The PDK used here is ASAP7 with modified .lib files: the timing, capacitance and power values were changed, while the .lef, .gds and wire RC files are unchanged. All results below are for the modified .lib, and differ from what the original PDK gives.

**src/rtl/ex_pkg.sv**
```systemverilog
// Shared encodings and types for the execute stage.
package ex_pkg;

  localparam int XLEN_DEFAULT = 32;

  localparam logic [1:0] ALUOP_ADD   = 2'b00;
  localparam logic [1:0] ALUOP_SUB   = 2'b01;
  localparam logic [1:0] ALUOP_FUNCT = 2'b10;
  localparam logic [1:0] ALUOP_OR    = 2'b11;

  localparam logic [5:0] FUNCT_ADD  = 6'b100000;
  localparam logic [5:0] FUNCT_SUB  = 6'b100010;
  localparam logic [5:0] FUNCT_AND  = 6'b100100;
  localparam logic [5:0] FUNCT_OR   = 6'b100101;
  localparam logic [5:0] FUNCT_SLT  = 6'b101010;
  localparam logic [5:0] FUNCT_SLL  = 6'b000000;
  localparam logic [5:0] FUNCT_MULT = 6'b011000;

  typedef enum logic [2:0] {
    ALU_ADD, ALU_SUB, ALU_AND, ALU_OR, ALU_SLT, ALU_SLL, ALU_MUL, ALU_NOP
  } alu_ctrl_e;

  typedef enum logic [1:0] {
    ST_IDLE, ST_MUL, ST_DONE
  } state_e;

  // Width-independent part of the EX/MEM bundle.
  typedef struct packed {
    logic       valid;
    logic       mem_read;
    logic       mem_write;
    logic       reg_write;
    logic       mem_to_reg;
    logic       flush;
    logic [4:0] write_reg;
  } exm_ctrl_t;

  // Map alu_op/funct onto a single ALU operation.
  function automatic alu_ctrl_e decode_alu(input logic [1:0] alu_op, input logic [5:0] funct);
    alu_ctrl_e ctrl;
    ctrl = ALU_NOP;
    case (alu_op)
      ALUOP_ADD: ctrl = ALU_ADD;
      ALUOP_SUB: ctrl = ALU_SUB;
      ALUOP_OR:  ctrl = ALU_OR;
      ALUOP_FUNCT: begin
        case (funct)
          FUNCT_ADD:  ctrl = ALU_ADD;
          FUNCT_SUB:  ctrl = ALU_SUB;
          FUNCT_AND:  ctrl = ALU_AND;
          FUNCT_OR:   ctrl = ALU_OR;
          FUNCT_SLT:  ctrl = ALU_SLT;
          FUNCT_SLL:  ctrl = ALU_SLL;
          FUNCT_MULT: ctrl = ALU_MUL;
          default:    ctrl = ALU_NOP;
        endcase
      end
      default: ctrl = ALU_NOP;
    endcase
    return ctrl;
  endfunction

endpackage

```
**src/rtl/ex_mult_seq.sv**
```systemverilog
// Iterative shift-add multiplier: one partial product per cycle, low XLEN bits kept.
module ex_mult_seq
  import ex_pkg::*;
#(
  parameter int XLEN       = XLEN_DEFAULT,
  parameter int MUL_CYCLES = XLEN_DEFAULT
) (
  input  logic            clock,
  input  logic            reset_n,
  input  logic            start,
  input  logic [XLEN-1:0] op_a,
  input  logic [XLEN-1:0] op_b,
  output logic            done,
  output logic [XLEN-1:0] product
);

  localparam int CNT_W = $clog2(MUL_CYCLES);

  logic             run_q, run_d;
  logic [CNT_W-1:0] count_q, count_d;
  logic [XLEN-1:0]  mcand_q, mcand_d;
  logic [XLEN-1:0]  mplier_q, mplier_d;
  logic [XLEN-1:0]  acc_q, acc_d;

  // done marks the cycle whose edge performs the final iteration.
  assign done    = run_q & (count_q == CNT_W'(MUL_CYCLES - 1));
  assign product = acc_q;

  // Next iteration: add shifted multiplicand when the current multiplier bit is set.
  always_comb begin
    run_d    = run_q;
    count_d  = count_q;
    mcand_d  = mcand_q;
    mplier_d = mplier_q;
    acc_d    = acc_q;
    if (start) begin
      run_d    = 1'b1;
      count_d  = '0;
      mcand_d  = op_a;
      mplier_d = op_b;
      acc_d    = '0;
    end else if (run_q) begin
      if (mplier_q[0]) acc_d = acc_q + mcand_q;
      mcand_d  = mcand_q << 1;
      mplier_d = mplier_q >> 1;
      count_d  = count_q + CNT_W'(1);
      if (done) begin
        run_d   = 1'b0;
        count_d = '0;
      end
    end
  end

  // Multiplier state registers.
  always_ff @(posedge clock or negedge reset_n) begin
    if (!reset_n) begin
      run_q    <= 1'b0;
      count_q  <= '0;
      mcand_q  <= '0;
      mplier_q <= '0;
      acc_q    <= '0;
    end else begin
      run_q    <= run_d;
      count_q  <= count_d;
      mcand_q  <= mcand_d;
      mplier_q <= mplier_d;
      acc_q    <= acc_d;
    end
  end

endmodule

```
**src/rtl/ex_stage.sv**
```systemverilog
// Execute stage: ALU, branch/jump resolution, MULT sequencing and EX/MEM registers.
module ex_stage
  import ex_pkg::*;
#(
  parameter int XLEN       = XLEN_DEFAULT,
  parameter int MUL_CYCLES = XLEN_DEFAULT
) (
  input  logic            clock,
  input  logic            reset_n,
  input  logic            ex_valid,
  input  logic            branch,
  input  logic            jump,
  input  logic            alu_src,
  input  logic            mem_read,
  input  logic            mem_write,
  input  logic            reg_write,
  input  logic            reg_dst,
  input  logic            mem_to_reg,
  input  logic [1:0]      alu_op,
  input  logic [XLEN-1:0] npc,
  input  logic [XLEN-1:0] readdata1,
  input  logic [XLEN-1:0] readdata2,
  input  logic [XLEN-1:0] sigext,
  input  logic [4:0]      rt,
  input  logic [4:0]      rd,
  input  logic            mem_stall,
  output logic            ex_busy,
  output logic            exm_valid,
  output logic            exm_mem_read,
  output logic            exm_mem_write,
  output logic            exm_reg_write,
  output logic            exm_mem_to_reg,
  output logic [XLEN-1:0] exm_alu_result,
  output logic [XLEN-1:0] exm_write_data,
  output logic [4:0]      exm_write_reg,
  output logic            exm_flush,
  output logic [XLEN-1:0] exm_target
);

  state_e          state_q, state_d;
  exm_ctrl_t       exm_ctrl_q, exm_ctrl_d;
  logic [XLEN-1:0] exm_result_q, exm_result_d;
  logic [XLEN-1:0] exm_wdata_q, exm_wdata_d;
  logic [XLEN-1:0] exm_target_q, exm_target_d;
  exm_ctrl_t       pend_ctrl_q, pend_ctrl_d;
  logic [XLEN-1:0] pend_wdata_q, pend_wdata_d;
  logic [XLEN-1:0] pend_target_q, pend_target_d;

  alu_ctrl_e       alu_ctrl;
  logic [XLEN-1:0] op_b, alu_res, target;
  logic            taken, do_jump;
  exm_ctrl_t       cur_ctrl;
  logic            mult_start, mult_done;
  logic [XLEN-1:0] mult_product;

  ex_mult_seq #(.XLEN(XLEN), .MUL_CYCLES(MUL_CYCLES)) u_mult (
    .clock   (clock),
    .reset_n (reset_n),
    .start   (mult_start),
    .op_a    (readdata1),
    .op_b    (op_b),
    .done    (mult_done),
    .product (mult_product)
  );

  // Decode, ALU, redirect and the control bundle for the current instruction.
  always_comb begin
    op_b     = alu_src ? sigext : readdata2;
    alu_ctrl = decode_alu(alu_op, sigext[5:0]);
    case (alu_ctrl)
      ALU_ADD: alu_res = readdata1 + op_b;
      ALU_SUB: alu_res = readdata1 - op_b;
      ALU_AND: alu_res = readdata1 & op_b;
      ALU_OR:  alu_res = readdata1 | op_b;
      ALU_SLT: alu_res = {{(XLEN-1){1'b0}}, ($signed(readdata1) < $signed(op_b))};
      ALU_SLL: alu_res = op_b << sigext[10:6];
      default: alu_res = '0;
    endcase
    taken   = branch & ex_valid & (readdata1 == readdata2);
    do_jump = jump & ex_valid;
    if (jump) target = {npc[XLEN-1:28], sigext[25:0], 2'b00};
    else      target = npc + (sigext << 2);
    cur_ctrl.valid      = ex_valid;
    cur_ctrl.mem_read   = ex_valid & mem_read;
    cur_ctrl.mem_write  = ex_valid & mem_write;
    cur_ctrl.reg_write  = ex_valid & reg_write;
    cur_ctrl.mem_to_reg = ex_valid & mem_to_reg;
    cur_ctrl.flush      = taken | do_jump;
    cur_ctrl.write_reg  = reg_dst ? rd : rt;
  end

  // State machine and next values of the EX/MEM registers.
  always_comb begin
    state_d       = state_q;
    exm_ctrl_d    = exm_ctrl_q;
    exm_result_d  = exm_result_q;
    exm_wdata_d   = exm_wdata_q;
    exm_target_d  = exm_target_q;
    pend_ctrl_d   = pend_ctrl_q;
    pend_wdata_d  = pend_wdata_q;
    pend_target_d = pend_target_q;
    mult_start    = 1'b0;
    case (state_q)
      ST_IDLE: begin
        if (!mem_stall) begin
          if (ex_valid && alu_ctrl == ALU_MUL) begin
            mult_start    = 1'b1;
            pend_ctrl_d   = cur_ctrl;
            pend_wdata_d  = readdata2;
            pend_target_d = target;
            exm_ctrl_d    = '0;
            state_d       = ST_MUL;
          end else begin
            exm_ctrl_d   = cur_ctrl;
            exm_result_d = alu_res;
            exm_wdata_d  = readdata2;
            exm_target_d = target;
          end
        end
      end
      ST_MUL: begin
        if (mult_done) state_d = ST_DONE;
      end
      ST_DONE: begin
        if (!mem_stall) begin
          exm_ctrl_d   = pend_ctrl_q;
          exm_result_d = mult_product;
          exm_wdata_d  = pend_wdata_q;
          exm_target_d = pend_target_q;
          state_d      = ST_IDLE;
        end
      end
      default: state_d = ST_IDLE;
    endcase
  end

  // State, pending MULT bundle and EX/MEM registers.
  always_ff @(posedge clock or negedge reset_n) begin
    if (!reset_n) begin
      state_q       <= ST_IDLE;
      exm_ctrl_q    <= '0;
      exm_result_q  <= '0;
      exm_wdata_q   <= '0;
      exm_target_q  <= '0;
      pend_ctrl_q   <= '0;
      pend_wdata_q  <= '0;
      pend_target_q <= '0;
    end else begin
      state_q       <= state_d;
      exm_ctrl_q    <= exm_ctrl_d;
      exm_result_q  <= exm_result_d;
      exm_wdata_q   <= exm_wdata_d;
      exm_target_q  <= exm_target_d;
      pend_ctrl_q   <= pend_ctrl_d;
      pend_wdata_q  <= pend_wdata_d;
      pend_target_q <= pend_target_d;
    end
  end

  assign ex_busy        = (state_q != ST_IDLE) | mem_stall;
  assign exm_valid      = exm_ctrl_q.valid;
  assign exm_mem_read   = exm_ctrl_q.mem_read;
  assign exm_mem_write  = exm_ctrl_q.mem_write;
  assign exm_reg_write  = exm_ctrl_q.reg_write;
  assign exm_mem_to_reg = exm_ctrl_q.mem_to_reg;
  assign exm_flush      = exm_ctrl_q.flush;
  assign exm_write_reg  = exm_ctrl_q.write_reg;
  assign exm_alu_result = exm_result_q;
  assign exm_write_data = exm_wdata_q;
  assign exm_target     = exm_target_q;

endmodule

```
**config.mk**
```make
export PLATFORM = asap7
export DESIGN_NAME = ex_stage
export DESIGN_NICKNAME = d
export VERILOG_FILES = /design/src/rtl/ex_pkg.sv /design/src/rtl/ex_mult_seq.sv /design/src/rtl/ex_stage.sv
export SDC_FILE = /design/constraint.sdc
export NUM_CORES = 1
export LEC_CHECK = 0
export ABC_AREA = 1
export BUFFER_PORTS_ARGS = -buffer_cell BUFx4_ASAP7_75t_R
export CAP_MARGIN = 20
export CORE_UTILIZATION = 30
export CORNER = TC
export CTS_CLUSTER_DIAMETER = 15
export CTS_CLUSTER_SIZE = 10
export DETAILED_ROUTE_END_ITERATION = 16
export GPL_TIMING_DRIVEN = 0
export SLEW_MARGIN = 25
export SYNTH_ARGS = -nofsm -noshare
export SYNTH_HDL_FRONTEND = slang
export SYNTH_SLANG_ARGS = --single-unit
export TC_NLDM_LIB_FILES = /design/modified/asap7sc7p5t_AO_RVT_TT_nldm_211120.lib /design/modified/asap7sc7p5t_INVBUF_RVT_TT_nldm_220122.lib /design/modified/asap7sc7p5t_OA_RVT_TT_nldm_211120.lib /design/modified/asap7sc7p5t_SIMPLE_RVT_TT_nldm_211120.lib /design/modified/asap7sc7p5t_SEQ_RVT_TT_nldm_220123.lib
```
**constraint.sdc**
```tcl
# times in ps, capacitances in fF
create_clock -name clock -period 400 [get_ports clock]
set_input_delay 80 -clock clock [delete_from_list [all_inputs] [get_ports clock]]
set_output_delay 80 -clock clock [all_outputs]
set_load 1 [all_outputs]
```
**asap7_excerpts/config.mk**
```make
# From asap7/config.mk (excerpt)
# A value set with ?= is a default, which the design's own settings replace.
export DONT_USE_CELLS          = *x1p*_ASAP7* *xp*_ASAP7*
export DONT_USE_CELLS          += SDF* ICG*
export MIN_ROUTING_LAYER       ?= M2
export MIN_CLK_ROUTING_LAYER   ?= M4
export MAX_ROUTING_LAYER       ?= M7
```
**asap7_excerpts/tech.lef**
```lef
# From asap7/lef/asap7_tech_1x_201209.lef (excerpt)
LAYER M1
  TYPE ROUTING ;
  DIRECTION VERTICAL ;
  PITCH 0.036 ;
  WIDTH 0.018 ;
END M1
LAYER M2
  TYPE ROUTING ;
  DIRECTION HORIZONTAL ;
  WIDTH 0.018 ;
  PITCH 0.045 0.036 ;
END M2
LAYER M3
  TYPE ROUTING ;
  DIRECTION VERTICAL ;
  PITCH 0.036 ;
  WIDTH 0.018 ;
END M3
LAYER M4
  TYPE ROUTING ;
  DIRECTION HORIZONTAL ;
  PITCH 0.048 ;
  WIDTH 0.024 ;
END M4
LAYER M5
  TYPE ROUTING ;
  DIRECTION VERTICAL ;
  PITCH 0.048 ;
  WIDTH 0.024 ;
END M5
LAYER M6
  TYPE ROUTING ;
  DIRECTION HORIZONTAL ;
  PITCH 0.064 ;
  WIDTH 0.032 ;
END M6
LAYER M7
  TYPE ROUTING ;
  DIRECTION VERTICAL ;
  PITCH 0.064 ;
  WIDTH 0.032 ;
  TYPE ROUTING ;
  DIRECTION VERTICAL ;
END M7
# From asap7/lef/asap7sc7p5t_28_R_1x_220121a.lef (excerpt)
SITE asap7sc7p5t
  CLASS CORE ;
  SIZE 0.054 BY 0.270 ;
END asap7sc7p5t
```
**asap7_excerpts/setRC.tcl**
```tcl
# From asap7/setRC.tcl (excerpt)
# kohm/um and fF/um, for estimates until the routed wires are extracted.
set_layer_rc -layer M2 -resistance 4.62311E-02 -capacitance 1.84542E-01
set_layer_rc -layer M3 -resistance 3.63251E-02 -capacitance 1.53955E-01
set_layer_rc -layer M4 -resistance 2.03083E-02 -capacitance 1.89434E-01
set_layer_rc -layer M5 -resistance 1.93005E-02 -capacitance 1.71593E-01
set_layer_rc -layer M6 -resistance 1.18619E-02 -capacitance 1.76146E-01
set_layer_rc -layer M7 -resistance 1.25311E-02 -capacitance 1.47030E-01
set_wire_rc -signal -resistance 3.23151E-02 -capacitance 1.73323E-01
set_wire_rc -clock -resistance 5.13971E-02 -capacitance 1.44549E-01
```
**asap7_excerpts/modified/cells.lib**
```liberty
/* modified .lib (not the original values) */
/* Excerpt of the modified library that the flow read. It holds, for a selection of cell families,
   the type with the most total area after synthesis of run 1. It also covers part of the worst
   setup path after layout of run 1. Delay tables are given for some arcs of that path, cut to the
   rows and columns near its slews and loads. The other tables are samples, cut to their first index
   points. Units and nominal conditions, the same in each file, are given once. Other cells,
   attributes and tables are omitted. */
/* /design/modified/asap7sc7p5t_AO_RVT_TT_nldm_211120.lib (modified) */
library (asap7sc7p5t_AO_RVT_TT_nldm_211120) {
  delay_model : table_lookup;
  capacitive_load_unit (1,ff);
  leakage_power_unit : "1pW";
  time_unit : "1ps";
  voltage_unit : "1V";
  nom_voltage : 0.7;
  lu_table_template (delay_template_7x7_x1) {
    variable_1 : input_net_transition;
    variable_2 : total_output_net_capacitance;
  }
  power_lut_template (power_template_7x7_x1) {
    variable_1 : input_transition_time;
    variable_2 : total_output_net_capacitance;
  }
  cell (AO21x1_ASAP7_75t_R) {
    area : 0.08748;
    leakage_power () {
      value : 138.32;
    }
    pin (Y) {
      direction : output;
      function : "(A1 * A2) + (B)";
      timing () {
        related_pin : "A1";
        timing_sense : positive_unate;
        timing_type : combinational;
        cell_rise (delay_template_7x7_x1) {
          index_1 ("5, 10");
          index_2 ("0.72, 1.44, 2.88");
          values ( \
            "11.6117, 13.8907, 18.032", \
            "12.3832, 14.6612, 18.7987" \
          );
        }
      }
      internal_power () {
        related_pin : "B";
        when : "(!A1 * !A2)";
        rise_power (power_template_7x7_x1) {
          index_1 ("5, 10, 20");
          index_2 ("0.72, 1.44");
          values ( \
            "0.068729, 0.0714857", \
            "0.0659002, 0.0685012", \
            "0.0631285, 0.0653206" \
          );
        }
      }
    }
    pin (A1) {
      direction : input;
      capacitance : 0.66723;
    }
    pin (A2) {
      direction : input;
      capacitance : 0.684024;
    }
    pin (B) {
      direction : input;
      capacitance : 0.684884;
    }
  }
}
/* /design/modified/asap7sc7p5t_INVBUF_RVT_TT_nldm_220122.lib (modified) */
library (asap7sc7p5t_INVBUF_RVT_TT_nldm_211120) {
  lu_table_template (delay_template_7x7_x1) {
    variable_1 : input_net_transition;
    variable_2 : total_output_net_capacitance;
  }
  cell (BUFx2_ASAP7_75t_R) {
    area : 0.0729;
    leakage_power () {
      value : 152.797;
    }
    pin (Y) {
      direction : output;
      function : "A";
    }
    pin (A) {
      direction : input;
      capacitance : 0.59305;
    }
  }
  cell (BUFx4_ASAP7_75t_R) {
    area : 0.10206;
    pin (Y) {
      direction : output;
      function : "A";
      timing () {
        related_pin : "A";
        timing_sense : positive_unate;
        timing_type : combinational;
        cell_fall (delay_template_7x7_x1) {
          index_1 ("5, 10, 20");
          index_2 ("2.88, 5.76, 11.52");
          values ( \
            "30.6941, 34.9604, 41.9083", \
            "32.6361, 36.8776, 43.8267", \
            "36.8228, 41.0789, 48.0313" \
          );
        }
      }
    }
    pin (A) {
      direction : input;
      capacitance : 0.598014;
    }
  }
  cell (INVx1_ASAP7_75t_R) {
    area : 0.04374;
    leakage_power () {
      value : 59.3442;
    }
    pin (Y) {
      direction : output;
      function : "!A";
      timing () {
        related_pin : "A";
        timing_sense : negative_unate;
        timing_type : combinational;
        cell_fall (delay_template_7x7_x1) {
          index_1 ("40, 80");
          index_2 ("0.72, 1.44");
          values ( \
            "12.3402, 16.575", \
            "16.1425, 22.0576" \
          );
        }
      }
    }
    pin (A) {
      direction : input;
      capacitance : 0.613729;
    }
  }
}
/* /design/modified/asap7sc7p5t_OA_RVT_TT_nldm_211120.lib (modified) */
library (asap7sc7p5t_OA_RVT_TT_nldm_211120) {
  lu_table_template (delay_template_7x7_x1) {
    variable_1 : input_net_transition;
    variable_2 : total_output_net_capacitance;
  }
  cell (OAI21x1_ASAP7_75t_R) {
    area : 0.11664;
    leakage_power () {
      value : 238.144;
    }
    pin (Y) {
      direction : output;
      function : "(!A1 * !A2) + (!B)";
      timing () {
        related_pin : "A1";
        timing_sense : negative_unate;
        timing_type : combinational;
        cell_rise (delay_template_7x7_x1) {
          index_1 ("5, 10");
          index_2 ("0.72, 1.44, 2.88");
          values ( \
            "12.088, 15.4222, 22.0395", \
            "13.8629, 17.2306, 23.8896" \
          );
        }
      }
    }
    pin (A1) {
      direction : input;
      capacitance : 1.02341;
    }
    pin (A2) {
      direction : input;
      capacitance : 0.876297;
    }
    pin (B) {
      direction : input;
      capacitance : 1.15063;
    }
  }
}
/* /design/modified/asap7sc7p5t_SIMPLE_RVT_TT_nldm_211120.lib (modified) */
library (asap7sc7p5t_SIMPLE_RVT_TT_nldm_211120) {
  lu_table_template (delay_template_7x7_x1) {
    variable_1 : input_net_transition;
    variable_2 : total_output_net_capacitance;
  }
  power_lut_template (power_template_7x7_x1) {
    variable_1 : input_transition_time;
    variable_2 : total_output_net_capacitance;
  }
  cell (AND2x2_ASAP7_75t_R) {
    area : 0.08748;
    leakage_power () {
      value : 337.019;
    }
    pin (Y) {
      direction : output;
      function : "(A * B)";
    }
    pin (A) {
      direction : input;
      capacitance : 0.468826;
    }
    pin (B) {
      direction : input;
      capacitance : 0.510532;
    }
  }
  cell (AND3x4_ASAP7_75t_R) {
    area : 0.20412;
    pin (Y) {
      direction : output;
      function : "(A * B * C)";
      timing () {
        related_pin : "B";
        timing_sense : positive_unate;
        timing_type : combinational;
        cell_rise (delay_template_7x7_x1) {
          index_1 ("40, 80, 160");
          index_2 ("23.04, 46.08");
          values ( \
            "41.4544, 57.8165", \
            "46.4534, 62.9044", \
            "52.9745, 69.5203" \
          );
        }
      }
    }
    pin (A) {
      direction : input;
      capacitance : 0.965064;
    }
    pin (B) {
      direction : input;
      capacitance : 0.924258;
    }
    pin (C) {
      direction : input;
      capacitance : 0.955247;
    }
  }
  cell (MAJx2_ASAP7_75t_R) {
    area : 0.13122;
    leakage_power () {
      value : 234.003;
    }
    pin (Y) {
      direction : output;
      function : "(A * B) + (A * C) + (B * C)";
      timing () {
        related_pin : "A";
        timing_sense : positive_unate;
        timing_type : combinational;
        cell_rise (delay_template_7x7_x1) {
          index_1 ("5, 10");
          index_2 ("1.44, 2.88, 5.76");
          values ( \
            "17.4452, 20.5408, 25.7969", \
            "18.6327, 21.7222, 26.978" \
          );
        }
      }
    }
    pin (A) {
      direction : input;
      capacitance : 0.53188;
    }
    pin (B) {
      direction : input;
      capacitance : 1.00366;
    }
    pin (C) {
      direction : input;
      capacitance : 0.853519;
    }
  }
  cell (NAND2x1_ASAP7_75t_R) {
    area : 0.08748;
    leakage_power () {
      value : 135.941;
    }
    pin (Y) {
      direction : output;
      function : "(!A) + (!B)";
      timing () {
        related_pin : "A";
        timing_sense : negative_unate;
        timing_type : combinational;
        cell_rise (delay_template_7x7_x1) {
          index_1 ("5, 10, 20");
          index_2 ("0.72, 1.44, 2.88");
          values ( \
            "7.67905, 9.87256, 14.1509", \
            "8.94845, 11.214, 15.478", \
            "11.6555, 13.8783, 18.1952" \
          );
        }
      }
      internal_power () {
        related_pin : "B";
        rise_power (power_template_7x7_x1) {
          index_1 ("5, 10");
          index_2 ("0.72, 1.44");
          values ( \
            "0.145421, 0.151206", \
            "0.1397, 0.144233" \
          );
        }
      }
    }
    pin (A) {
      direction : input;
      capacitance : 1.00008;
    }
    pin (B) {
      direction : input;
      capacitance : 1.00023;
    }
  }
  cell (NOR2x1_ASAP7_75t_R) {
    area : 0.08748;
    leakage_power () {
      value : 105.861;
    }
    pin (Y) {
      direction : output;
      function : "(!A * !B)";
      timing () {
        related_pin : "A";
        timing_sense : negative_unate;
        timing_type : combinational;
        cell_rise (delay_template_7x7_x1) {
          index_1 ("5, 10, 20");
          index_2 ("0.72, 1.44, 2.88");
          values ( \
            "9.8759, 12.8614, 18.7428", \
            "11.4759, 14.4849, 20.3969", \
            "14.0162, 17.3645, 23.3082" \
          );
        }
      }
    }
    pin (A) {
      direction : input;
      capacitance : 1.2517;
    }
    pin (B) {
      direction : input;
      capacitance : 1.27147;
    }
  }
  cell (OR2x2_ASAP7_75t_R) {
    area : 0.08748;
    leakage_power () {
      value : 336.417;
    }
    pin (Y) {
      direction : output;
      function : "(A) + (B)";
      timing () {
        related_pin : "A";
        timing_sense : positive_unate;
        timing_type : combinational;
        cell_rise (delay_template_7x7_x1) {
          index_1 ("5, 10, 20");
          index_2 ("1.44, 2.88");
          values ( \
            "22.0543, 26.0758", \
            "24.1572, 28.1976", \
            "28.1711, 32.1594" \
          );
        }
      }
    }
    pin (A) {
      direction : input;
      capacitance : 0.511784;
    }
    pin (B) {
      direction : input;
      capacitance : 0.525972;
    }
  }
  cell (TIEHIx1_ASAP7_75t_R) {
    area : 0.04374;
    leakage_power () {
      value : 1.62214;
    }
    pin (H) {
      direction : output;
      function : "1";
    }
  }
  cell (XOR2x2_ASAP7_75t_R) {
    area : 0.16038;
    leakage_power () {
      value : 476.197;
    }
    pin (Y) {
      direction : output;
      function : "(A * !B) + (!A * B)";
      timing () {
        related_pin : "A";
        timing_sense : positive_unate;
        timing_type : combinational;
        when : "!B";
        cell_rise (delay_template_7x7_x1) {
          index_1 ("5, 10");
          index_2 ("1.44, 2.88, 5.76");
          values ( \
            "21.9495, 25.672, 32.0518", \
            "23.0989, 26.8189, 33.1986" \
          );
        }
      }
    }
    pin (A) {
      direction : input;
      capacitance : 1.13263;
    }
    pin (B) {
      direction : input;
      capacitance : 1.1956;
    }
  }
}
/* /design/modified/asap7sc7p5t_SEQ_RVT_TT_nldm_220123.lib (modified) */
library (asap7sc7p5t_SEQ_RVT_TT_nldm_220123) {
  lu_table_template (delay_template_7x7) {
    variable_1 : input_net_transition;
    variable_2 : total_output_net_capacitance;
  }
  power_lut_template (passive_power_template_7x1) {
    variable_1 : input_transition_time;
  }
  cell (DFFASRHQNx1_ASAP7_75t_R) {
    area : 0.37908;
    leakage_power () {
      value : 305.868;
    }
    pin (QN) {
      direction : output;
      function : "IQN";
      timing () {
        related_pin : "CLK";
        timing_sense : non_unate;
        timing_type : rising_edge;
        cell_rise (delay_template_7x7) {
          index_1 ("10, 20");
          index_2 ("2.88, 5.76");
          values ( \
            "72.0688, 87.3055", \
            "75.7014, 90.9328" \
          );
        }
      }
    }
    pin (CLK) {
      direction : input;
      capacitance : 0.435125;
      internal_power () {
        when : "(!D * !RESETN * !SETN * !QN)";
        rise_power (passive_power_template_7x1) {
          index_1 ("5, 10");
          values ( \
            "0.19225, 0.190158" \
          );
        }
      }
    }
    pin (D) {
      direction : input;
      capacitance : 0.527978;
    }
    pin (RESETN) {
      direction : input;
      capacitance : 0.695403;
    }
    pin (SETN) {
      direction : input;
      capacitance : 1.01468;
    }
    ff (IQN,IQNN) {
      clear : "!SETN";
      clocked_on : "CLK";
      next_state : "!D";
      preset : "!RESETN";
    }
  }
}
```
Results with the modified .lib:
# Word level (Yosys, flattened, before mapping)
# Index checks and enable logic that the tools add are counted.
[totals] register_bits=286 in_bits=152 output_inout_bits=108 elab_cells=126
[classes] n_bitwise=13 n_shift=1 muxes=43 n_addsub=5 n_eq_ne=24 n_reduce_logical=14 magnitude_cmp=1
[op_table] op="2-to-1 mux 32 bit" count=18
[op_table] op="one-hot mux 32 bit (2 select lines)" count=3
[op_table] op="one-hot mux 32 bit (6 select lines)" count=1
[op_table] op="adder 32 bit" count=3
[op_table] op="2-to-1 mux 11 bit" count=3
[op_table] op="bitwise AND 32 bit" count=1
[op_table] op="equality test 32 bit" count=1
[op_table] op="< comparator 32 bit" count=1
[op_table] op="bitwise OR 32 bit" count=1
[op_table] op="left shift 32 x 5 -> 32 bit" count=1
[op_table] op="subtractor 32 bit" count=1
[op_table] op="equality test 6 bit (second input constant)" count=5
[op_table] op="one-hot mux 11 bit (2 select lines)" count=1
[op_table] op="one-hot mux 3 bit (7 select lines)" count=1
[op_table] op="2-to-1 mux 5 bit" count=4
[op_table] op="one-hot mux 3 bit (4 select lines)" count=1
[op_table] op="!= test 2 bit (second input constant)" count=5
[op_table] op="equality test 3 bit (second input constant)" count=3
[op_table] op="bitwise AND 1 bit" count=8
[op_table] op="2-to-1 mux 2 bit" count=4
[op_table] op="AND reduction 4 bit" count=2
[op_table] op="nonzero test 2 bit" count=4
[op_table] op="equality test 2 bit (second input constant)" count=3
[op_table] op="equality test 3 x 2 -> 1 bit (second input constant)" count=2
[op_table] op="15 further kinds" count=24

# Logic depth before layout (Yosys ltp)
# Gate-level depths: netlist of run 1.
[logic_depth] word_depth=10 depth_mapped=18 mapped_depth_nobuf=16

# Hierarchy
# From an unflattened synthesis of run 1, not the netlist that was laid out.
[unflattened] cells_unflattened=3733 hier_area_um2=430.970
[by_module_without_submodules] mod="ex_stage" seq_area_each_um2=69.751 cells_each=2924 area_each_um2=322.466 n_inst=1
[by_module_without_submodules] mod="ex_mult_seq" seq_area_each_um2=38.666 cells_each=809 area_each_um2=108.504 n_inst=1

# Worst setup path before layout of run 1
# OpenSTA, ideal clock, no wires.
[synth_timing] kind="in2reg" start="input alu_src" end="register exm_result_q[31] (netlist: exm_alu_result[31])" cell_stages=18 setup_slack_ps=-22.5 arrival_time_ps=402.6 setup_time_ps=19.9 t_required_ps=380.1 n_path_buf=2 path_cell_list="BUFx6f -> INVx4 -> BUFx4f -> NAND2x1 -> AO21x1 -> NAND2x1 -> AND2x2 -> AND2x2 -> AND3x1 -> NAND2x1 -> AO21x1 -> NAND2x1 -> AOI21x1 -> FAx1 -> AOI22x1 -> NAND3x1 -> AO21x1 -> AO21x1"
[synth_via] elab_chain_len=6 elab_cells_between_ends=10 classes_between="add/sub: 2; shift: 1; mux: 5; bitwise: 2"
[synth_rtl] element="from (decl)" line_no="ex_stage.sv:13" source="input logic alu_src,"
[synth_rtl] element="2-to-1 mux 32 bit (*)" line_no="ex_stage.sv:68" source="op_b = alu_src ? sigext : readdata2;"
[synth_rtl] element="subtractor 32 bit, or another cell as far along" line_no="ex_stage.sv:72" source="ALU_SUB: alu_res = readdata1 - op_b;"
[synth_rtl] element="one-hot mux 32 bit (6 select lines) (*)" line_no="ex_stage.sv:70" source="case (alu_ctrl)"
[synth_rtl] element="2-to-1 mux 32 bit (*)" line_no="ex_stage.sv:106" source="if (ex_valid && alu_ctrl == ALU_MUL) begin"
[synth_rtl] element="2-to-1 mux 32 bit (*)" line_no="ex_stage.sv:105" source="if (!mem_stall) begin"
[synth_rtl] element="one-hot mux 32 bit (2 select lines) (*)" line_no="ex_stage.sv:103" source="case (state_q)"
[synth_rtl] element="to (signal assigned)" line_no="ex_stage.sv:151" source="exm_result_q <= exm_result_d;"
[synth_rtl] element="to (decl)" line_no="ex_stage.sv:42" source="logic [XLEN-1:0] exm_result_q, exm_result_d;"
# Every way passes the cells marked *; elsewhere a longest branch is shown, timed or not. The select of a mux whose other input is x is not followed.
# A chain may end at the register's enable or synchronous reset.

# Final worst setup path of run 1
[layout_timing] start="register state_q[1]" end="output ex_busy"
[layout_via] elab_chain_len=2
[layout_rtl] element="from (decl)" line_no="ex_stage.sv:40" source="state_e state_q, state_d;"
[layout_rtl] element="from (signal assigned)" line_no="ex_stage.sv:149" source="state_q <= state_d;"
[layout_rtl] element="nonzero test 2 bit" line_no="ex_stage.sv:160" source="assign ex_busy = (state_q != ST_IDLE) | mem_stall;"
[layout_rtl] element="bitwise OR 1 bit" line_no="ex_stage.sv:160"
[layout_rtl] element="to (decl)" line_no="ex_stage.sv:27" source="output logic ex_busy,"
# Every way passes these cells.

# Use of the excerpt's cells after synthesis of run 1
[synth_cell_usage] lib_cell="DFFASRHQNx1" count=286 total_area_um2=108.417
[synth_cell_usage] lib_cell="AO21x1" count=724 total_area_um2=63.336
[synth_cell_usage] lib_cell="NAND2x1" count=470 total_area_um2=41.116
[synth_cell_usage] lib_cell="AND2x2" count=361 total_area_um2=31.580
[synth_cell_usage] lib_cell="INVx1" count=496 total_area_um2=21.695
[synth_cell_usage] lib_cell="XOR2x2" count=83 total_area_um2=13.312
[synth_cell_usage] lib_cell="NOR2x1" count=110 total_area_um2=9.623
[synth_cell_usage] lib_cell="BUFx2" count=117 total_area_um2=8.529
[synth_cell_usage] lib_cell="OAI21x1" count=30 total_area_um2=3.499
[synth_cell_usage] lib_cell="MAJx2" count=17 total_area_um2=2.231
[synth_cell_usage] lib_cell="OR2x2" count=9 total_area_um2=0.787
[synth_cell_usage] lib_cell="AND3x4" count=1 total_area_um2=0.204
[synth_cell_usage] lib_cell="TIEHIx1" count=1 total_area_um2=0.044
[synth_cell_usage] lib_cell="other types (30)" count=923 total_area_um2=113.403
[synth_cell_usage] lib_cell="total" count=3628 total_area_um2=417.775

# Worst setup path after layout of run 1, arc by arc
# Loads are pin plus wire capacitance. Wire resistance can move a delay away from a plain table lookup.
[layout_launch] kind="reg2out" launch_clock_arrival_ps=121.4
[layout_path_arcs] lib_cell="DFFASRHQNx1" arc="CLK -> QN" edge_in_out="rise -> rise" wire_delay_in_ps=0.0 input_transition_ps=13.1 load_fF=4.20 cell_delay_ps=80.0
[layout_path_arcs] lib_cell="AND3x4" arc="B -> Y" edge_in_out="rise -> rise" wire_delay_in_ps=0.3 input_transition_ps=56.2 load_fF=33.50 cell_delay_ps=44.9
[layout_path_arcs] lib_cell="INVx1" arc="A -> Y" edge_in_out="rise -> fall" wire_delay_in_ps=2.3 input_transition_ps=63.6 load_fF=0.77 cell_delay_ps=14.9
[layout_path_arcs] lib_cell="BUFx4" arc="A -> Y" edge_in_out="fall -> fall" wire_delay_in_ps=0.1 input_transition_ps=16.9 load_fF=1.33 cell_delay_ps=33.2
[layout_capture] arrival_time_ps=297.3 t_required_ps=320.0 setup_slack_ps=22.7

Results with the modified .lib:
==> reports/results.ini, run 1 <==
[die]
core_area_mm2=0.00138
io_pins=260
die_w_um=39.3
die_area_mm2=0.00155
initial_core_util=0.303
rows=137
die_height_um=39.3

[setup_path]
critPathRequiredTime_ps=320
critPathMaxStageDelay_ps=80
rr_startpoint=u_mult.mcand_q[0]
crit_type=reg2out
end_kind=output port
crit_start=state_q[1]
crit_chain=AND3x4 > INVx1 > BUFx4
endpoint=ex_busy
crit_fanout=26
worstSetupPathDepth=3
r2r_end=u_mult.product[26]
r2r_cells=10
cpMaxStageDelayCell=DFFASRHQNx1
path_buf_inv=2
arrival_ps=297
path_delay_family=flip-flops
setup.worst_path.start_class=flop
rrSetupSlack_ps=39

[finish]
fin_cells=4605
num-nets-final=4414
n_antenna_cell=0
area_delta_synth_final_pct=16.1
drive_above_1_share=0.260
nFillCells=7018

[route]
avgViaCountPerCell=8.14
wl_m2_mm=5.47
drtIter0Drc=689
firstDrtPassIters=6
routedWlPerCell_um=3.48
detail-route-antenna-nets=0
wl_m3_mm=7.51
m4_length_mm=2.36
wl_mm=16.0
drc_errors=0
routed.top_layer=M6
vias=37500

[job]
maxCapViolCount=0

[clock_tree]
cts_buffer_depth=3
cts_buffers=35
clock_latency_ps=121
clock_tree.root_cell=BUFx8
clock-sinks=286
cts_max_level=2
cts_tree=built
clk_pin_slew_ps=14

[yosys]
ys_types=43
synth_commonest_cells=AO21x1, INVx1, NAND2x1
synth.area.top_cells=DFFASRHQNx1, AO21x1, NAND2x1
yosysSeqAreaShare=0.260
syn-instance-count=3628
yosysWarnings=1
syn_area_um2=418
synth_most_common_cell=AO21x1
syn_avg_cell_area_um2=0.115
synth_top_area_share=0.260
async_reset_ff_frac=1.00
synth_ff_type=DFFASRHQNx1
synth_seq_cells=286
yosysTopAreaCell=DFFASRHQNx1

[sta]
clock_skew_ps=13.4
setup_viol=0
rsz0062_at_grt=no
max_slew_margin=0.180
maxSlewViolCount=0
timing.fmax_mhz=2650
min_period_ps=377
hold_ws_ps=6.92
tightest_slew_ps=262
finalHoldViolations=0
post-route-period-util=0.943

[placed_design]
gp_congestion=0.708
dp_cells=4510
dpl.hpwl_mm=13.3
io_buffers=251

[grt]
grt_pass1_vias=31800
grt-ovfl-total=0
grt_max_degree=84
grt_pass1_wl_mm=21.7
track_usage=0.121

[power_and_ir_drop]
ir_drop_mv=3.43
leakage_uw=0.515
powerDensity_mw_per_mm2=7910

[status]
status=finished, final reports clean

[min_path]
min_from=readdata1[14]
hold_path.class=in2reg

[stage by stage]
stage / setup slack (ps) / setup TNS, ps / total power [uW] / utilization / area [um2]
after floorplan: 3.46 / 0 / 2490 / - / 432
after global placement: -86.2 / -18700 / 3030 / 0.339 / 467
after detailed placement: -86.3 / -15205 / 3050 / 0.340 / 469
after CTS: 15.2 / 0 / 3830 / 0.352 / 485
after global routing: 8.64 / 0 / 3990 / 0.352 / 485
final: 22.7 / 0 / 3840 / 0.352 / 485
[final cells by class]
cell class	instances	area, um2	area share
Clock buffer	38	11.2	0.0231
Buffer	172	15.5	0.0320
Sequential cell	286	108	0.224
Tie cell	286	12.5	0.0258
Clock inverter	4	1.18	0.00243
Inverter	501	22.1	0.0457
Multi-Input combinational cell	2665	273	0.563
Tap cell	343	10.0	0.0206
Timing Repair Buffer	310	31.2	0.0644
[worst reg2reg max path: cells and delay by family, from the launching register on]
kind | cells | stage delay (ps)
buffers and inverters | 1 | 20
DFF | 1 | 87
xor gates and xnor gates | 1 | 36
adders and majority gates | 1 | 34
and+or+nand+nor | 3 | 69
AOI/OAI and AO/OA | 4 | 89
[worst min-delay path by stage]
stage | end | slack [ps] | cells after the start
global route | u_mult.mplier_q[0] | 0.4 | 4
CTS | u_mult.mplier_q[0] | 0.03 | 4
detailed placement | exm_flush | 58 | 1
global placement | pend_target_q[2] | 58 | 1
floorplan | pend_target_q[22] | 56 | 1
finish | u_mult.mcand_q[14] | 7 | 3
[power breakdown]
group	leakage [uW]	switching, uW	internal [uW]
Combinational	0.444	1360	703
Clock	0.0210	394	379
Sequential	0.0500	205	801
Total	0.515	1950	1880
[placed cells by master (no fill, tap or decap), types with 31 or more instances in the layout]
master       instances
TIEHIx1            286
XNOR2x2             38
AOI21x1            204
AND2x2             361
AOI22x1             52
AO21x1             723
AO221x1             59
BUFx2              169
NOR2x1             110
BUFx3               31
NAND2x1            462
NAND3x1            105
AND3x1             257
DFFASRHQNx1        286
XOR2x2              83
BUFx4              250
INVx1              494
[cells by family after synthesis]
logic type,share of synthesized area
adders and majority gates,0.00778
DFF,0.260
AOI/OAI and AO/OA,0.297
xor gates and xnor gates,0.0465
and+or+nand+nor,0.300
other,0.000105
buffers and inverters,0.0887
[layer usage]
layer  up-vias  GRT usage
M5          10     0.0323
M4         433     0.0540
M7           -          0
M1       13000          -
M6           0          0
M3        3092      0.240
M2       20900      0.263
[repair_timing]
item,in CTS,in global routing
endpoints found under the setup margin,1,0
setup buffers,0,0
endpoints found under the hold margin,115,0
hold buffers,56,0
No activity file was read; power rests on OpenSTA's default activity.
==> run 2, diff against run 1 <==
Settings changed: ABC_AREA 1 to not set, CORE_UTILIZATION 30 to 38.
Results with the modified .lib:
==> run 2 against run 1 <==
Net effect:
- the run now ends with setup timing unresolved
- via count down 2.6%
- first-iteration DRC count rose by 41%
- global-route usage grew 3.1 points
- routed wire length shrank 2.7%
- die area shrank 23%
- synthesized cell count down 13%
- register-to-register slack worse by 94 ps
- sequential cell count stayed put
- highest routed layer unchanged
==> reports/results.ini, run 2 <==
[power_and_ir_drop]
ir_drop_mv=5.03  ; +47%
powerDensity_mw_per_mm2=10700  ; +36%
leakage_uw=0.548  ; +6.3%

[placed_design]
io_buffers=221  ; -12%
dpl.hpwl_mm=12.1  ; -8.8%
gp_congestion=0.699  ; -1.3%
dp_cells=3982  ; -12%

[yosys]
syn-instance-count=3174  ; -13%
synth_top_area_share=0.272  ; +0.0124
async_reset_ff_frac=1.00  ; unchanged
syn_avg_cell_area_um2=0.126  ; +9.1%
synth_comb_area_leader=compound AO/OA/AOI/OAI gates
yosysSeqAreaShare=0.272  ; +0.0124
yosysTopAreaCell=DFFASRHQNx1
yosysWarnings=1  ; unchanged
synth_ff_type=DFFASRHQNx1
ys_types=48  ; +12%
synth_compound_area_frac=0.307  ; +0.00943
synth-xor-area-share=0.0906  ; +0.0442
synth.area.top_cells=DFFASRHQNx1, AO21x1, OA211x2
synth_seq_cells=286  ; unchanged
yosys.area_share.simple=0.209  ; -0.0908
yosys.area_share.adder=0.0424  ; +0.0346
synth_most_common_cell=AO21x1
synth_commonest_cells=AO21x1, DFFASRHQNx1, INVx1
syn_area_um2=399  ; -4.6%

[clock_tree]
clock_latency_ps=117  ; -5 ps
clk_pin_slew_ps=13  ; about the same
clock_tree.root_cell=BUFx8
clock-sinks=286  ; unchanged
cts_buffers=34  ; -2.9%
cts_buffer_depth=3  ; unchanged
cts_max_level=2  ; unchanged
cts_tree=built

[route]
drtIter0Drc=973  ; +41%
avgViaCountPerCell=8.70  ; +6.9%
routedWlPerCell_um=3.72  ; +6.7%
firstDrtPassIters=5  ; -1
wl_mm=15.6  ; -2.7%
vias=36500  ; -2.6%
detail-route-antenna-nets=0  ; unchanged
drc_errors=0  ; unchanged

[die]
io_pins=260  ; unchanged
core_area_mm2=0.00104  ; -25%
die_area_mm2=0.00118  ; -23%
initial_core_util=0.384  ; +0.0806
rows=119  ; -13%
die_w_um=34.4  ; -13%
die_height_um=34.4  ; -13%

[status]
violations=setup timing
status=finished with violations

[setup_path]
end_kind=flop
critPathRequiredTime_ps=490  ; +170 ps
crit_chain=BUFx12f > BUFx6f > AND2x2 > AOI21x1 > OR3x1 > AND4x1 > OA211x2 > OA211x2 > OR3x1 > NAND2x1 > MAJx2 > MAJx2 > FAx1 > OR4x1 > OA211x2 > AO32x1 > NOR2x1 > AO21x1
crit_fanout=10  ; -62%
crit_start=alu_src
cp_common_cell=OA211x2
crit_type=in2reg
path_buf_inv=2  ; unchanged
critPathMaxStageDelay_ps=47  ; -33 ps
path_delay_family=simple AND/OR/NAND/NOR gates
arrival_ps=581  ; +284 ps
setup.worst_path.start_class=primary input
cpMaxStageDelayCell=OA211x2
rr_startpoint=u_mult.product[0]

[sta]
min_period_ps=491  ; +114 ps
setup_viol=25  ; +25
max_slew_margin=0.261  ; +0.0809
setup_slack_ps=-91.1  ; -114 ps
post-route-period-util=1.23  ; +0.284
rsz0062_at_grt=yes
finalHoldViolations=0  ; unchanged
maxSlewViolCount=0  ; unchanged
hold_ws_ps=8.38  ; +1.46 ps
tns_ps=-688  ; -688 ps
timing.fmax_mhz=2040  ; -23%
tightest_slew_ps=237  ; -25.9 ps
clock_skew_ps=10.3  ; -3.09 ps

[finish]
drive_above_1_share=0.454  ; +0.194
n_antenna_cell=0  ; unchanged
layout_common_cells=AO21x1, DFFASRHQNx1, TIEHIx1
area_delta_synth_final_pct=21.2
final_common_cell=AO21x1
final_util=0.465  ; +0.113
num-nets-final=4054  ; -8.2%
fin_cells=4197  ; -8.9%

[grt]
grt-ovfl-total=0  ; unchanged
grt_pass1_vias=30100  ; -5.3%
grt_pass1_wl_mm=21.1  ; -2.9%
grt_max_degree=79  ; -6.0%
track_usage=0.152  ; +0.0313

[min_path]
hold_path.class=in2async

[job]
maxCapViolCount=0  ; unchanged

## run 2: path summary, 6_finish.rpt
| check | to | slack (ps) | cells after the start |
|---|---|---|---|
| setup / recovery | exm_alu_result[0] | -91 | 18 |
| hold / removal | pend_target_q[28] | 8 | 3 |
| setup reg to reg | u_mult.product[31] | -55 | 12 |
| hold reg to reg | pend_ctrl_q[10] | 56 | 1 |
| max in group asynchronous | exm_alu_result[27] | 222 | 5 |
| min in group clock | pend_ctrl_q[4] | 10 | 4 |
## run 2: final cells by class
class                      count  area (um2)
buffer                       238        27.3
clock buffer                  37        10.7
clock inverter                 1       0.321
fill                        5635         556
inverter                     283        12.6
multi-input combinational   2359         262
sequential                   286         108
tap                          298        8.69
tie                          286        12.5
timing repair buffer         409        40.6
## run 2: per-layer routing
layer / vias up / routed length (um) / global-route usage
M7: - / 0 / 0
M6: 0 / 80 / 0.00399
M5: 31 / 662 / 0.0408
M4: 496 / 2220 / 0.0605
M3: 3276 / 7190 / 0.295
M2: 20400 / 5450 / 0.347
M1: 12300 / - / -
## run 2: timing repair
item                                    in CTS  in global routing
hold buffers                                60                  0
endpoints found under the hold margin      128                  0
endpoints found under the setup margin     206                187
setup buffers                               89                 28
cloned                                       9                  1
pin swaps                                   68                 47
## run 2: logic make-up (layout without fill, tap and decap cells)
| logic type | count (synthesis) | count (layout) |
|---|---|---|
| AOI/OAI and AO/OA | 1081 | 1081 |
| and+or+nand+nor | 927 | 927 |
| buffers and inverters | 528 | 968 |
| DFF | 286 | 286 |
| xor gates and xnor gates | 225 | 225 |
| adders and majority gates | 126 | 126 |
| other | 1 | 286 |
## run 2: worst reg2reg max path: stages, from the launching register on
cell and delay, ps:
DFFASRHQNx1 74, BUFx3 32, OA22x2 26, OA22x2 33, NOR3x1 19, OA21x2 33
OR3x1 43, NAND2x1 17, OA21x2 36, OA21x2 34, XNOR2x2 40, OA21x2 30
OA21x2 29
## run 2: metrics by stage
stage          worst slack (ps)  cell area, um2  total power, uW
6_report                  -91.1             483             5180
5_1_grt                   -89.5             483             5370
4_1_cts                   -80.1             481             5130
3_5_place_dp               -235             454             4290
3_3_place_gp               -234             452             4270
2_1_floorplan              -154             421             3600
## run 2: where the power goes
| part | switching, uW | internal [uW] |
|---|---|---|
| Sequential | 339 | 1020 |
| Combinational | 1760 | 1350 |
| Clock | 368 | 350 |
==> run 3, diff against run 2 <==
Clock period 400 ps to 465 ps, I/O delays scaled along.
Results with the modified .lib:
==> run 3 against run 2 <==
Net effect:
- the run still ends with setup timing unresolved
- critical path depth did not move
- cell area fell by 3.8%
- register-to-register slack improved by 59 ps
- utilization fell by 1.7 points
- combinational power fell by 17%
- sequential cell count did not move
- critical endpoint unchanged
- highest routed layer is now M7
==> reports/results.ini, run 3 (same netlist as run 2, synthesis figures left out) <==
[status]
status=finished with violations
violations=setup timing

[power_and_ir_drop]
power_uw=4330  ; -16%
p_sw_frac=0.478  ; +0.00276
comb_power_share=0.591  ; -0.008
powerDensity_mw_per_mm2=9320  ; -13%
leakage_uw=0.506  ; -7.6%
p_seq_frac=0.266  ; +0.004
p_sw_uw=2070  ; -16%
power_frac_clock=0.143  ; +0.004
ir_drop_mv=4.57  ; -9.2%
p_int_uw=2260  ; -17%

[setup_path]
cpMaxStageDelayCell=OA211x2
critPathMaxStageDelay_ps=45  ; -2 ps
critPathRequiredTime_ps=555  ; +65 ps
worstSetupPathDepth=18  ; unchanged
arrival_ps=591  ; +9 ps
crit_fanout=10  ; unchanged
crit_chain=BUFx12f > INVx5 > BUFx12f > AO21x1 > AOI22x1 > AND4x1 > OA211x2 > OA211x2 > OR3x1 > NAND2x1 > MAJx2 > MAJx2 > FAx1 > OR4x1 > OA211x2 > AO32x1 > NOR2x1 > AO21x1
cp_common_cell=OA211x2
path_delay_family=compound AO/OA/AOI/OAI gates
crit_type=in2reg
end_kind=flop
setup.worst_path.start_class=primary input
path_buf_inv=3  ; +1
r2r_cells=10  ; -2

[placed_design]
placed_cell_area_um2=445  ; -2.0%
gp_congestion=0.694  ; -0.77%
dpl.hpwl_mm=12.0  ; -0.97%
io_buffers=221  ; unchanged
dp_cells=3981  ; -0.025%

[finish]
drive_above_1_share=0.430  ; -0.0241
num-nets-final=3969  ; -2.1%
n_antenna_cell=0  ; unchanged
final_area_um2=465  ; -3.8%
area_delta_synth_final_pct=16.6
fin_cells=4113  ; -2.0%
final_common_cell=AO21x1
layout_common_cells=AO21x1, DFFASRHQNx1, TIEHIx1

[die]
die_w_um=34.4  ; unchanged
die_height_um=34.4  ; unchanged
io_pins=260  ; unchanged
rows=119  ; unchanged
core_area_mm2=0.00104  ; unchanged
initial_core_util=0.384  ; unchanged
die_area_mm2=0.00118  ; unchanged

[min_path]
hold_path.class=in2reg
min_path_cells=2

[route]
routedWlPerCell_um=3.70  ; -0.59%
firstDrtPassIters=6  ; +1
detail-route-antenna-nets=0  ; unchanged
wl_mm=15.2  ; -2.6%
avgViaCountPerCell=8.71  ; about the same
vias=35800  ; -1.9%
drtIter0Drc=989  ; +1.6%
drc_errors=0  ; unchanged

[sta]
setup_viol=9  ; -64%
setup_slack_ps=-35.6  ; +55.5 ps
max_slew_margin=0.300  ; +0.0396
timing.fmax_mhz=2000
rsz0062_at_grt=yes
hold_ws_ps=9.25  ; +0.873 ps
min_period_ps=501
clock_skew_ps=12.1  ; +1.79 ps
maxSlewViolCount=0  ; unchanged
finalHoldViolations=0  ; unchanged
tightest_slew_ps=224  ; -12.7 ps
post-route-period-util=1.08
tns_ps=-53.8  ; +635 ps

[grt]
grt_max_degree=91  ; +15%
grt_pass1_vias=29700  ; -1.4%
track_usage=0.148  ; -0.00380
grt-ovfl-total=0  ; unchanged
grt_pass1_wl_mm=20.6  ; -2.1%

[clock_tree]
cts_buffer_depth=3  ; unchanged
clock_latency_ps=119  ; +3 ps
cts_tree=built
cts_buffers=34  ; unchanged
clock-sinks=286  ; unchanged
cts_max_level=2  ; unchanged
clock_tree.root_cell=BUFx8
clk_pin_slew_ps=13  ; about the same

[job]
maxCapViolCount=0  ; unchanged

==> run 3: cell types whose count changed in the layout (fill, tap and decap cells not counted), sizes merged <==
cell	delta
CKINVDC	+1
INV	+1
BUF	-86
==> run 3: repair_timing <==
| item | 4_1_cts | 5_1_grt |
|---|---|---|
| gates cloned | 1 | 0 |
| setup buffers | 39 | 28 |
| pin swaps | 36 | 30 |
| hold buffers | 26 | 0 |
| endpoints found under the setup margin | 194 | 73 |
| gates resized for setup | 22 | 9 |
| endpoints found under the hold margin | 72 | 0 |
==> run 3: worst register-to-register path: cells and delay by family, from the launching register on <==
kind	cells	stage delay [ps]
compound gates	6	218
xor+xnor	2	87
simple gates	2	62
flops	1	86
==> run 3: layout make-up <==
cell class                      count  area [um2]
Fill cell                        5686         574
Multi-Input combinational cell   2359         259
Sequential cell                   286         108
Timing Repair Buffer              318        32.0
Buffer                            244        20.7
Inverter                          283        12.5
Tie cell                          286        12.5
Clock buffer                       36        10.4
Tap cell                          298        8.69
Clock inverter                      3       0.860
==> run 3: power by group through the flow <==
| stage | Combinational, uW | Clock (uW) | Sequential [uW] |
|---|---|---|---|
| 6_report | 2560 | 619 | 1150 |
| 5_1_grt | 2670 | 655 | 1170 |
| 4_1_cts | 2500 | 626 | 1150 |
| 3_5_place_dp | 2460 | 0 | 1170 |
| 3_3_place_gp | 2440 | 0 | 1180 |
| 2_1_floorplan | 1910 | 0 | 1130 |
==> run 3: final timing paths <==
path,to,start,slack (ps)
worst min register to register,pend_ctrl_q[10],pend_ctrl_q[10],55
max in group asynchronous,exm_alu_result[7],reset_n,256
min in group asynchronous,pend_wdata_q[12],reset_n,19
worst min-delay path,pend_wdata_q[7],readdata2[7],9
worst max register to register,u_mult.product[31],u_mult.mcand_q[11],4
worst max-delay path,exm_alu_result[0],alu_src,-36
==> run 3: stage by stage <==
stage                util  worst slack [ps]
CTS                 0.445             -19.5
floorplan               -              -103
detailed placement  0.428              -176
global placement    0.427              -177
global route        0.447             -27.3
finish              0.447             -35.6
==> run 3: routing by layer <==
metal | vias to the layer above | track usage | wire, um
M7 | - | 0 | 1
M6 | 2 | 0 | 27
M5 | 26 | 0.0406 | 672
M4 | 485 | 0.0682 | 2320
M3 | 3139 | 0.284 | 6940
M2 | 20100 | 0.335 | 5240
M1 | 12100 | - | -
